## config.mk

```make
export PLATFORM = ihp-sg13g2
export DESIGN_NAME = mult_accumulator_flat
export DESIGN_NICKNAME = d
export VERILOG_FILES = /design/src/rtl/mult_pkg.sv /design/src/rtl/mult_accumulator_if.sv /design/src/rtl/beat_counter.sv /design/src/rtl/mult_accumulator.sv /design/src/flat_wrapper.sv
export SDC_FILE = /design/constraint.sdc
export NUM_CORES = 1
export LEC_CHECK = 0
export BUFFER_PORTS_ARGS = -buffer_cell sg13g2_buf_2
export CORE_MARGIN = 20
export CORE_UTILIZATION = 35
export DETAILED_ROUTE_END_ITERATION = 7
export SYNTH_ARGS = -nofsm -noshare
export SYNTH_HDL_FRONTEND = slang
export SYNTH_SLANG_ARGS = --single-unit
```

## constraint.sdc

```tcl
create_clock -name clk -period 1.9 [get_ports clk]
set_input_delay 0.38 -clock clk [delete_from_list [all_inputs] [get_ports clk]]
set_output_delay 0.38 -clock clk [all_outputs]
set_load 0.1 [all_outputs]
```

## src/rtl/mult_pkg.sv

```systemverilog
// mult_pkg: shared definitions for the multiplier accumulator slice.
//   PROD_W       width of one multiplier product (s5..s0)
//   macc_state_t accumulator FSM state encoding
package mult_pkg;

    localparam int PROD_W = 6;

    typedef enum logic {
        ACCUM,
        DONE
    } macc_state_t;

endpackage

```

## src/rtl/mult_accumulator_if.sv

```systemverilog
// mult_accumulator_if: product input handshake plus result output handshake.
//   in_valid/in_ready/prod              upstream beat from the multiplier
//   out_valid/out_ready/acc_out/overflow downstream finished result
//   master: producer/consumer side, slave: the accumulator
interface mult_accumulator_if #(
    parameter int ACC_W = 8
) ();
    import mult_pkg::*;

    logic              in_valid;
    logic              in_ready;
    logic [PROD_W-1:0] prod;
    logic              out_valid;
    logic              out_ready;
    logic [ACC_W-1:0]  acc_out;
    logic              overflow;

    modport master (
        output in_valid, prod, out_ready,
        input  in_ready, out_valid, acc_out, overflow
    );

    modport slave (
        input  in_valid, prod, out_ready,
        output in_ready, out_valid, acc_out, overflow
    );

endinterface

```

## src/rtl/beat_counter.sv

```systemverilog
// beat_counter: modulo-COUNT_N counter of accepted beats.
//   clk  clock, rising edge
//   rst  synchronous active-high reset
//   clr  synchronous restart to zero
//   inc  count one beat this cycle
//   last inc on the final beat of a group (cnt == COUNT_N-1)
module beat_counter #(
    parameter int COUNT_N = 4
) (
    input  logic clk,
    input  logic rst,
    input  logic clr,
    input  logic inc,
    output logic last
);

    localparam int CNT_W = $clog2(COUNT_N + 1);

    logic [CNT_W-1:0] cnt;

    assign last = inc & (cnt == CNT_W'(COUNT_N - 1));

    always_ff @(posedge clk) begin
        if (rst) begin
            cnt <= '0;
        end else if (clr) begin
            cnt <= '0;
        end else if (inc) begin
            cnt <= last ? '0 : cnt + 1'b1;
        end
    end

endmodule

```

## src/rtl/mult_accumulator.sv

```systemverilog
// mult_accumulator: sums COUNT_N multiplier products and hands the sum downstream.
//   clk    clock, rising edge
//   rst    synchronous active-high reset (highest priority)
//   clear  synchronous abort: drops partial sum and any pending result
//   bus    slave side of mult_accumulator_if (product in, result out)
//
// state | meaning
// ACCUM | taking products, in_ready=1, out_valid=0
// DONE  | result held on acc_out/overflow until out_ready, in_ready=0
module mult_accumulator
    import mult_pkg::*;
#(
    parameter int ACC_W   = 8,
    parameter int COUNT_N = 4
) (
    input  logic                clk,
    input  logic                rst,
    input  logic                clear,
    mult_accumulator_if.slave   bus
);

    macc_state_t      state;
    logic [ACC_W-1:0] acc;
    logic             ovf;
    logic             in_ready_r;
    logic             out_valid_r;
    logic             accept;
    logic             last;
    logic [ACC_W:0]   sum;

    // in_ready_r mirrors state, so acceptance never looks at out_ready
    assign accept = bus.in_valid & in_ready_r;

    // extra MSB captures the carry out of the accumulator width
    assign sum = {1'b0, acc} + (ACC_W + 1)'(bus.prod);

    beat_counter #(
        .COUNT_N (COUNT_N)
    ) u_beat_counter (
        .clk  (clk),
        .rst  (rst),
        .clr  (clear),
        .inc  (accept),
        .last (last)
    );

    always_ff @(posedge clk) begin
        if (rst || clear) begin
            state       <= ACCUM;
            acc         <= '0;
            ovf         <= 1'b0;
            in_ready_r  <= 1'b1;
            out_valid_r <= 1'b0;
        end else if (state == ACCUM) begin
            if (accept) begin
                acc <= sum[ACC_W-1:0];
                ovf <= ovf | sum[ACC_W];
                if (last) begin
                    state       <= DONE;
                    in_ready_r  <= 1'b0;
                    out_valid_r <= 1'b1;
                end
            end
        end else begin
            if (bus.out_ready) begin
                state       <= ACCUM;
                acc         <= '0;
                ovf         <= 1'b0;
                in_ready_r  <= 1'b1;
                out_valid_r <= 1'b0;
            end
        end
    end

    assign bus.in_ready  = in_ready_r;
    assign bus.out_valid = out_valid_r;
    assign bus.acc_out   = acc;
    assign bus.overflow  = ovf;

endmodule

```

## src/flat_wrapper.sv

```systemverilog
// flat-port wrapper written by rule: the top's interface ports become plain ports
module mult_accumulator_flat import mult_pkg::*;
#(
    parameter int ACC_W   = 8,
    parameter int COUNT_N = 4
)
  (clk, rst, clear, bus_in_valid, bus_prod, bus_out_ready, bus_in_ready, bus_out_valid, bus_acc_out, bus_overflow);
  mult_accumulator_if #(.ACC_W(ACC_W)) bus_i ();
  input  logic clk;
  input  logic rst;
  input  logic clear;
  input wire logic [$bits(bus_i.in_valid)-1:0] bus_in_valid;
  input wire logic [$bits(bus_i.prod)-1:0] bus_prod;
  input wire logic [$bits(bus_i.out_ready)-1:0] bus_out_ready;
  output wire logic [$bits(bus_i.in_ready)-1:0] bus_in_ready;
  output wire logic [$bits(bus_i.out_valid)-1:0] bus_out_valid;
  output wire logic [$bits(bus_i.acc_out)-1:0] bus_acc_out;
  output wire logic [$bits(bus_i.overflow)-1:0] bus_overflow;
  assign bus_i.in_valid = bus_in_valid;
  assign bus_i.prod = bus_prod;
  assign bus_i.out_ready = bus_out_ready;
  assign bus_in_ready = bus_i.in_ready;
  assign bus_out_valid = bus_i.out_valid;
  assign bus_acc_out = bus_i.acc_out;
  assign bus_overflow = bus_i.overflow;
  mult_accumulator #(.ACC_W(ACC_W), .COUNT_N(COUNT_N)) u_core (.clk(clk), .rst(rst), .clear(clear), .bus(bus_i));
endmodule
```

======== Word level (Yosys, flattened, before mapping) ========
Index checks and enable logic that the tools add are counted.
storage, ports and cells
  output and inout port bits .............. 11
  input bits .............................. 11
  register bits ........................... 15
cells by class
  equal/unequal tests ..................... 2
  multiplexer cells ....................... 18
  bitwise logic cells ..................... 3
  reductions and logical operators ........ 6
  add/subtract/negate cells ............... 2
operators by type and width
  kind                                           number
  2-to-1 mux 8 bit                               3
  2-to-1 mux 1 bit                               14
  adder 8 x 6 -> 9 bit                           1
  nonzero test 2 bit                             2
  adder 3 x 1 -> 3 bit, second input constant    1
  == test 3 x 2 -> 1 bit, second input constant  1
  2-to-1 mux 3 bit                               1
  AND reduction 3 bit                            1
  bitwise AND 1 bit                              2
  inequality test 2 bit, second input constant   1
  AND reduction 2 bit                            1
  OR reduction 2 bit                             1
  logical OR 1 bit                               1
  OR 1 bit                                       1

======== Longest topological paths before layout ========
Gate-level depths: netlist of run 1.
  depth after elaboration ................. 5
  depth in mapped cells ................... 7
  depth with buffers taken out ............ 6

======== Hierarchy ========
A second synthesis of run 1 with hierarchy kept.
unflattened totals
  cells, all modules ...................... 138
  area total of the unflattened synthesis .. 1901.4 sq um
modules (own cells, without submodules)
  module            seq. area each (sq um)  area each (sq um)  instances  cells an instance
  mult_accumulator  587.9                   1649.2             1          125
  beat_counter      147.0                   252.2              1          13

======== Least setup slack after synthesis of run 1 ========
No wires, ideal clock.
  kind .................................... register to register
  start ................................... register u_core.acc[0] (netlist: u_core.bus.acc_out[0])
  end ..................................... register u_core.acc[7] (netlist: u_core.bus.acc_out[7])
  setup time .............................. 118 ps
  setup slack ............................. 419 ps
  required time ........................... 1782 ps
  arrival ................................. 1363 ps
  clock period less this slack ............ 1481 ps
  path buffers ............................ 0
  stages on the path, launching flop included .. 7
  cells stage by stage .................... dfrbpq_1 > and2_2 > a221oi_1 > o21ai_1 > a21o_2 > nand4_1 > mux2_1
between the ends
  cells in the longest elaborated chain, start to end .. 3
ends and longest elaborated chain
  item                      RTL line                RTL
  start: declaration        mult_accumulator.sv:23  logic [ACC_W-1:0] acc;
  start signal: assignment  mult_accumulator.sv:56  acc <= sum[ACC_W-1:0];
  adder 8 x 6 -> 9 bit      mult_accumulator.sv:35  assign sum = {1'b0, acc} + (ACC_W + 1)'(bus.prod);
  2-to-1 mux 8 bit          mult_accumulator.sv:55  if (accept) begin
  2-to-1 mux 8 bit          mult_accumulator.sv:54  end else if (state == ACCUM) begin
No other way between the ends. The select of a mux whose other input is x is not followed.
A chain may end at the register's enable or synchronous reset.

======== Worst setup path in the final report of run 1 ========
  start ................................... input port bus_prod[1]
  end ..................................... register u_core.acc[7] (netlist: u_core.bus.acc_out[7])
between the ends
  cells in the longest elaborated chain, start to end .. 3
ends and longest elaborated chain
  item                  RTL line                RTL
  start: declaration    flat_wrapper.sv:13      input wire logic [$bits(bus_i.prod)-1:0] bus_prod;
  adder 8 x 6 -> 9 bit  mult_accumulator.sv:35
  2-to-1 mux 8 bit      mult_accumulator.sv:55
  2-to-1 mux 8 bit      mult_accumulator.sv:54
No other way between the ends. The select of a mux whose other input is x is not followed.

==> results.toml, run 1 <==
[synthesis]
yosysUniqueCellTypes = 28
synth_largest_area_cell = "dfrbpq_1"
synth_cells = 128
avgSynthCellArea_um2 = 14.2
netlist_top_cells_area = "dfrbpq_1 (41%), nor2_1 (6.4%), nand2_1 (5.6%)"
synth_top_area_frac = 0.405
ys.flop_type = "dfrbpq_1"
synth_common_cells = "nor2_1 (16), dfrbpq_1 (15), nand2_1 (14), a21oi_1 (10), o21ai_1 (10)"
ys_seq_elements = 15
ys_seq_area_frac = 0.405
ys_warn_count = 1
yosysMostFrequentCell = "nor2_1"
mappedNetlistArea_um2 = 1810

[global_route]
grt_pass1_vias = 1014
metal2_usage = 0.114
grt_util_metal4 = 0
grt.busiest_layer = "Metal2"
track_usage = 0.0437
overflow = 0
antenna_found_initial = 0
grt_use_metal3 = 0.0669
grt_max_degree = 9
grt_pass1_wl_um = 5910

[hold_path]
min_from = "u_core.u_beat_counter.cnt[2]"
hold_path_depth = 2
hold_class = "register to register"

[critical_path]
cpLargestDelayFamily = "compound AO/OA/AOI/OAI gates"
cp_cell_sequence = "buf_2 -> or2_1 -> a221oi_1 -> o21ai_1 -> a21o_2 -> nand4_1 -> mux2_1"
start_kind = "input port"
crit_type = "input port to register"
cp_data_required_time_ns = 1.97
cp_slowest_cell = "a221oi_1"
startpoint = "bus_prod[1]"
cp_num_cells = 7
worstReg2RegStart = "u_core.bus.acc_out[1]"
slowest_delay_ns = 0.21
reg2regPathDepth = 6
path_max_fanout = 5
crit_arrival_ns = 1.31
cp_num_buf_inv = 1
r2r_slack_ns = 0.68
end_kind = "register"

[finish]
seq_area_um2 = 735
drive_gt1_frac = 0.179
fin_util = 0.446
multi_input_area_um2 = 1010
antenna_cells = 0
post-route-cell-area_um2 = 2170
nets = 180
n_fill_cell = 310
syn2layout_area_growth_pct = 19.8

[sta]
fin_crit_sh = 0.653
fanout_violations = 0
setup_violations = 0
slew_violations = 0
grt_setup_unrepaired = "no"
fmax_mhz = 806
fin_worst_skew_ns = 0.00364
worst_slew_pin_slew_ns = 0.221
finalCriticalPeriod_ns = 1.24
whs_ns = 0.281
slew-limit-headroom = 0.912
tns_ns = 0
finalHoldViolCount = 0

[floorplanning]
dieWidth_um = 112
rows = 18
nWellTaps = 0
ios = 22
core_area_um2 = 4870
initial_core_util = 0.372
die_y_um = 112
dieArea_um2 = 12500

[clock_tree]
cts_tree = "built"
cts_setup_buffers = 0
clkLatencyLatePin_ns = 0.19
holdBufCountCts = 0
cts_sinks = 15
clk_path_buf_depth = 2
ctsHtreeMaxLevel = 2
cts_root_buf = "buf_4"
clk_pin_slew_worst_paths_ns = 0.04
cts_buffers = 5
cts_resized = 0

[power_and_ir_drop]
powerDensity_nw_per_um2 = 321
finalPower_mw = 0.698
vdd_drop_max_v = 0.00426
p_leak_nw = 176

[place]
place_congestion = 0.488
dp_hpwl_um = 2790
placement.cell_area_um2 = 2090
io_buffers = 21

[route]
drt.antenna.violating_nets = 0
dr.pass1.iters = 4
wl_per_cell_um = 20.5
vias = 936
drt_wl_total_um = 3450
drt-initial-drc-count = 45
via_per_inst = 5.57
drc = 0

[run_status]
run_status = "completed"

[job]
cap_viol_max_count = 0
[kinds of logic (layout without fill, tap and decap cells)]
| kind of cell | Yosys count | in the layout | share of synthesized area |
|---|---|---|---|
| compound gates | 31 | 31 | 0.182 |
| simple gates | 66 | 66 | 0.317 |
| buf+inv | 8 | 34 | 0.0310 |
| flops | 15 | 15 | 0.405 |
| other cells | 1 | 15 | 0.00400 |
| xor+xnor | 5 | 5 | 0.0400 |
| mux | 2 | 2 | 0.0200 |
[where the power goes]
part | total, mW | switching, mW | internal, mW
Clock | 0.177 | 0.0792 | 0.0979
Sequential | 0.436 | 0.00449 | 0.431
Combinational | 0.0844 | 0.0563 | 0.0282
Total | 0.698 | 0.140 | 0.557
[per-layer routing]
layer   part of all wire  wire (µm)  vias to the layer above
Metal5                 0          0                        -
Metal4           0.00087          3                        0
Metal3              0.42       1450                        2
Metal2              0.58       1990                      409
Metal1                 -          -                      525
[worst reg2reg max path: stages, from the launching register on]
cell      delay (ns)
dfrbpq_1        0.24
a22oi_1         0.12
o21ai_1         0.18
a221oi_1        0.16
or3_1           0.18
a221oi_1        0.14
a21oi_1         0.09
[path summary, 6_finish.rpt]
kind | endpoint
worst min-delay path | u_core.u_beat_counter.cnt[2]
worst min register to register | u_core.u_beat_counter.cnt[2]
worst max-delay path | u_core.bus.acc_out[7]
worst max register to register | u_core.bus.acc_out[5]
[stage by stage]
stage / worst slack [ns] / std cells
detailed placement: 0.456 / 162
global placement: 0.474 / 162
global route: 0.543 / 168
floorplan: 0.419 / 142
finish: 0.659 / 168
CTS: 0.658 / 168
[layout make-up]
class / instances / share of cell area
clock buffer: 5 / 0.0334
clock inverter: 1 / 0.00251
inverter: 3 / 0.00752
multi-input combinational: 104 / 0.467
sequential: 15 / 0.338
tie: 15 / 0.0501
timing repair buffer: 25 / 0.101
[state kept, by name, summed over array words and instances, names as in the netlist]
name                       flops
u_core.bus.overflow            1
u_core.bus.in_ready            1
u_core.state                   1
u_core.bus.out_valid           1
u_core.u_beat_counter.cnt      3
u_core.bus.acc_out             8
[cells in the final DEF, fill, tap and decap left out, drive strengths merged, types with 2 or more instances in the layout]
cell	netlist	layout
nor3	5	5
inv	3	4
a21oi	10	10
or2	6	6
o21ai	10	10
buf	5	30
tiehi	1	15
nor2	18	18
a21o	5	5
nand4	2	2
nand2	14	14
nor4	3	3
xnor2	3	3
nand3	6	6
dfrbpq	15	15
or3	2	2
xor2	2	2
mux2	2	2
and2	7	7
a221oi	5	5
Note: power is estimated with default switching activity, not from simulation.
==> run 2: changes to the inputs <==
clock period = 1.2 ns   (was 1.9 ns; I/O delays follow)
==> results.toml, run 2 (synthesis gave the netlist of run 1 again) <==
[run_status]
run_status = "completed"

[global_route]
grt_max_degree = 9
track_usage = 0.0439
overflow = 0
antenna_found_initial = 0
grt_pass1_vias = 1020
grt_pass1_wl_um = 6060

[power_and_ir_drop]
p_sw_frac = 0.199
finalPower_mw = 1.14
p_int_mw = 0.914
p_switching_mw = 0.227
p_seq_frac = 0.608
vdd_drop_max_v = 0.00427
pwr-share-comb = 0.131
powerDensity_nw_per_um2 = 480
clock_power_share = 0.260
p_leak_nw = 163

[critical_path]
startpoint = "u_core.bus.acc_out[1]"
cp_num_cells = 6
reg2regPathDepth = 6
worstReg2RegStart = "u_core.bus.acc_out[1]"
cp_slowest_cell = "dfrbpq_2"
end_kind = "register"
cpLargestDelayFamily = "compound AO/OA/AOI/OAI gates"
r2r_slack_ns = 0.01
cp-endpoint = "u_core.bus.acc_out[5]"
crit_arrival_ns = 1.25
path_max_fanout = 6
r2r_end = "u_core.bus.acc_out[5]"
crit_type = "register to register"
cp_cell_sequence = "a22oi_1 -> o21ai_1 -> a221oi_1 -> or3_1 -> a221oi_1 -> a21oi_1"
slowest_delay_ns = 0.21
start_kind = "register"
cp_data_required_time_ns = 1.26
cp_common_cell = "a221oi_1"
cp_num_buf_inv = 0

[clock_tree]
clk_path_buf_depth = 2
holdBufCountCts = 0
cts_root_buf = "buf_4"
cts_tree = "built"
clk_pin_slew_worst_paths_ns = 0.04
clkLatencyLatePin_ns = 0.18
cts_sinks = 15
cts_buffers = 5
ctsHtreeMaxLevel = 2

[sta]
fmax_mhz = 842
setup_violations = 0
slew-limit-headroom = 0.911
fanout_violations = 0
fin_worst_skew_ns = 0.00414
slew_violations = 0
finalHoldViolCount = 0
finalCriticalPeriod_ns = 1.19
fin_crit_sh = 0.990
grt_setup_unrepaired = "yes"
worst_slew_pin_slew_ns = 0.223

[route]
drt_wl_total_um = 3740
dr.pass1.iters = 4
drc = 0
wl_per_cell_um = 19.6
via_per_inst = 5.27
vias = 1006
drt.antenna.violating_nets = 0
drt-initial-drc-count = 96

[floorplanning]
dieArea_um2 = 12500
initial_core_util = 0.372
core_area_um2 = 4870
rows = 18
ios = 22
nWellTaps = 0
die_y_um = 112
dieWidth_um = 112

[finish]
largest_reg_flops = 8
drive_gt1_frac = 0.215
fin_util = 0.488
nets = 201
antenna_cells = 0
final_cell_mix = "buf_1 (24), buf_2 (24), nor2_1 (16)"
fin_cells = 191
syn2layout_area_growth_pct = 31.1

[place]
dp_cells = 175
place_congestion = 0.481
io_buffers = 21
dp_hpwl_um = 2930

[hold_path]
hold_class = "input port to register"

[job]
cap_viol_max_count = 0
==> run 2: cell types whose count changed in the layout (fill, tap and decap cells not counted) <==
| cell | change |
|---|---|
| buf_1 | +20 |
| buf_2 | +3 |
| dfrbpq_1 | -6 |
| dfrbpq_2 | +6 |
| nor4_1 | -2 |
| nor4_2 | +2 |
==> run 2: worst min path at each step <==
stage / start / end / slack (ns) / depth (start not counted)
final: bus_out_ready / u_core.state / 0.27 / 3
after global placement: u_core.bus.overflow / u_core.bus.overflow / 0.27 / 2
after global routing: bus_out_ready / u_core.state / 0.27 / 3
after CTS: bus_out_ready / u_core.state / 0.27 / 3
after detailed placement: u_core.bus.overflow / u_core.bus.overflow / 0.27 / 2
after floorplan: u_core.u_beat_counter.cnt[2] / u_core.u_beat_counter.cnt[2] / 0.26 / 2
==> run 2: power by group through the flow <==
stage / registers, mW / clock network [mW] / logic, mW
3_3_place_gp: 0.701 / 0 / 0.136
5_1_grt: 0.695 / 0.333 / 0.167
6_report: 0.695 / 0.297 / 0.150
2_1_floorplan: 0.723 / 0 / 0.0724
3_5_place_dp: 0.702 / 0 / 0.140
4_1_cts: 0.695 / 0.306 / 0.140
==> run 2: layout make-up <==
class                           instances  area [µm²]
Timing Repair Buffer                   46         377
Tie cell                               15         109
Sequential cell                        15         746
Clock buffer                            7        87.1
Fill cell                             302        2490
Clock inverter                          1        5.44
Inverter                                3        16.3
Multi-Input combinational cell        104        1040
==> run 2: timing repair <==
item	4_1_cts	5_1_grt
pin swaps	1	12
gates resized for setup	0	3
setup buffers	0	8
setup endpoints to repair	2	6
==> run 2: stage by stage <==
stage / setup WS (ns) / TNS (ns) / instance area (µm²) / hold WS (ns)
2_1_floorplan: -0.0699 / -0.202 / 1930 / 0.258
3_3_place_gp: -0.0642 / -0.211 / 2200 / 0.271
3_5_place_dp: -0.119 / -0.500 / 2200 / 0.274
4_1_cts: 0.00895 / 0 / 2290 / 0.267
5_1_grt: -0.101 / -0.222 / 2380 / 0.268
6_report: 0.0119 / 0 / 2380 / 0.268
==> run 2: worst reg2reg max path, stage by stage (launching register included) <==
cell and delay (ns):
dfrbpq_2 0.21, a22oi_1 0.09, o21ai_1 0.18, a221oi_1 0.16
or3_1 0.17, a221oi_1 0.17, a21oi_1 0.09
==> run 2: metal layers <==
layer   wire (µm)  part of all wire  global-route usage  up-vias
Metal5          0                 0                   0        -
Metal4         68             0.018            0.000390        0
Metal2       2290              0.61               0.121      416
Metal1          -                 -                   -      575
Metal3       1380              0.37              0.0620       15
==> run 3: changes to the inputs <==
PLACE_DENSITY = 0.62   (was not set)
SLEW_MARGIN = 15   (was not set)
==> results.toml, run 3 (synthesis gave the netlist of run 1 again) <==
[run_status]
run_status = "finished, violations left"
violations = "negative setup slack"

[power_and_ir_drop]
pwr-share-comb = 0.133
p_leak_nw = 158
p_seq_frac = 0.608
p_switching_mw = 0.225
p_int_mw = 0.916
vdd_drop_max_v = 0.00325
finalPower_mw = 1.14
p_sw_frac = 0.197
powerDensity_nw_per_um2 = 472
clock_power_share = 0.259

[sta]
slew_violations = 0
fin_crit_sh = 1.01
fin_worst_skew_ns = 0.00188
finalHoldViolCount = 0
slew-limit-headroom = 0.913
fanout_violations = 0
layout_setup_ws_ns = -0.00638
finalCriticalPeriod_ns = 1.21
fmax_mhz = 829
setup_violations = 1
grt_setup_unrepaired = "yes"
worst_slew_pin_slew_ns = 0.219

[place]
dp_cells = 179
dp_hpwl_um = 3020
place_congestion = 0.470
pre_cts_ws_ns = -0.0724
io_buffers = 21

[finish]
final_cell_mix = "buf_1 (34), buf_2 (22), nor2_1 (15), tiehi (15), nand2_1 (14)"
antenna_cells = 0
largest_reg_flops = 8
nets = 209
final_common_cell = "buf_1"
fin_cells = 199
syn2layout_area_growth_pct = 33.1
drive_gt1_frac = 0.191

[clock_tree]
holdBufCountCts = 0
ctsHtreeMaxLevel = 2
cts_sinks = 15
clkLatencyLatePin_ns = 0.18
clk_path_buf_depth = 2
cts_buffers = 5
cts_root_buf = "buf_4"
cts_tree = "built"
clk_pin_slew_worst_paths_ns = 0.04

[critical_path]
crit_type = "register to register"
cpLargestDelayFamily = "compound AO/OA/AOI/OAI gates"
cp_cell_sequence = "and2_2 -> a221oi_1 -> buf_2 -> o21ai_1 -> a21o_2 -> nand4_1 -> buf_1 -> mux2_1"
cp_num_buf_inv = 2
end_kind = "register"
path_max_fanout = 3
start_kind = "register"
cp_slowest_cell = "dfrbpq_2"
cp_data_required_time_ns = 1.27
worstReg2RegStart = "u_core.bus.acc_out[0]"
startpoint = "u_core.bus.acc_out[0]"
crit_arrival_ns = 1.27
cp_num_cells = 8
reg2regPathDepth = 8
slowest_delay_ns = 0.19

[global_route]
grt_pass1_vias = 1042
grt_pass1_wl_um = 6310
grt_max_degree = 9
track_usage = 0.0459
overflow = 0
antenna_found_initial = 0

[floorplanning]
dieWidth_um = 112
nWellTaps = 0
initial_core_util = 0.372
rows = 18
dieArea_um2 = 12500
core_area_um2 = 4870
die_y_um = 112
ios = 22

[route]
dr.pass1.iters = 4
wl_per_cell_um = 19.0
drc = 0
drt-initial-drc-count = 49
drt.antenna.violating_nets = 0
via_per_inst = 5.21
vias = 1036
metal2_length_um = 2250
wl_metal4_um = 152
drt_wl_total_um = 3790
dr_wl_metal3_um = 1380

[hold_path]
hold_path_depth = 3
hold_class = "input port to register"
min_from = "bus_out_ready"

[job]
cap_viol_max_count = 0
run 3: worst reg2reg max path, stage by stage (launching register included):
cell and delay (ns):
dfrbpq_2 0.19, and2_2 0.11, a221oi_1 0.07, buf_2 0.11, o21ai_1 0.10, a21o_2 0.14
nand4_1 0.14, buf_1 0.11, mux2_1 0.13
run 3: final cells by class:
class                      instances  area [µm²]
fill                             321        2450
inverter                           3        16.3
tie                               15         109
timing repair buffer              54         432
sequential                        15         746
clock inverter                     1        5.44
multi-input combinational        104        1020
clock buffer                       7        87.1
run 3: power groups by stage:
stage | Combinational [mW] | Clock, mW | Sequential [mW]
2_1_floorplan | 0.0724 | 0 | 0.723
3_3_place_gp | 0.139 | 0 | 0.701
3_5_place_dp | 0.143 | 0 | 0.702
4_1_cts | 0.143 | 0.305 | 0.694
5_1_grt | 0.169 | 0.329 | 0.694
6_report | 0.151 | 0.295 | 0.694
run 3: path summary, 6_finish.rpt:
kind | end | slack, ns
hold / removal | u_core.state | 0.27
hold reg to reg | u_core.u_beat_counter.cnt[2] | 0.28
setup reg to reg | u_core.bus.acc_out[7] | -0.006
setup / recovery | u_core.bus.acc_out[7] | -0.006
run 3: what timing repair did:
action	CTS	global route
endpoints found under the setup margin	0	5
setup buffers	0	12
resized for setup	0	1
run 3: routing by layer:
| layer | track usage | vias up | part of all wire |
|---|---|---|---|
| Metal2 | 0.128 | 426 | 0.59 |
| Metal5 | 0 | - | 0 |
| Metal3 | 0.0620 | 21 | 0.37 |
| Metal1 | - | 589 | - |
| Metal4 | 0.00351 | 0 | 0.040 |
run 3: stage by stage:
stage	setup TNS [ns]	area (µm²)	hold slack, ns	util
2_1_floorplan	-0.202	1930	0.258	-
5_1_grt	-0.201	2410	0.278	0.496
4_1_cts	0	2320	0.261	0.477
3_3_place_gp	-0.211	2230	0.267	0.458
6_report	-0.00638	2410	0.269	0.496
3_5_place_dp	-0.325	2230	0.273	0.458
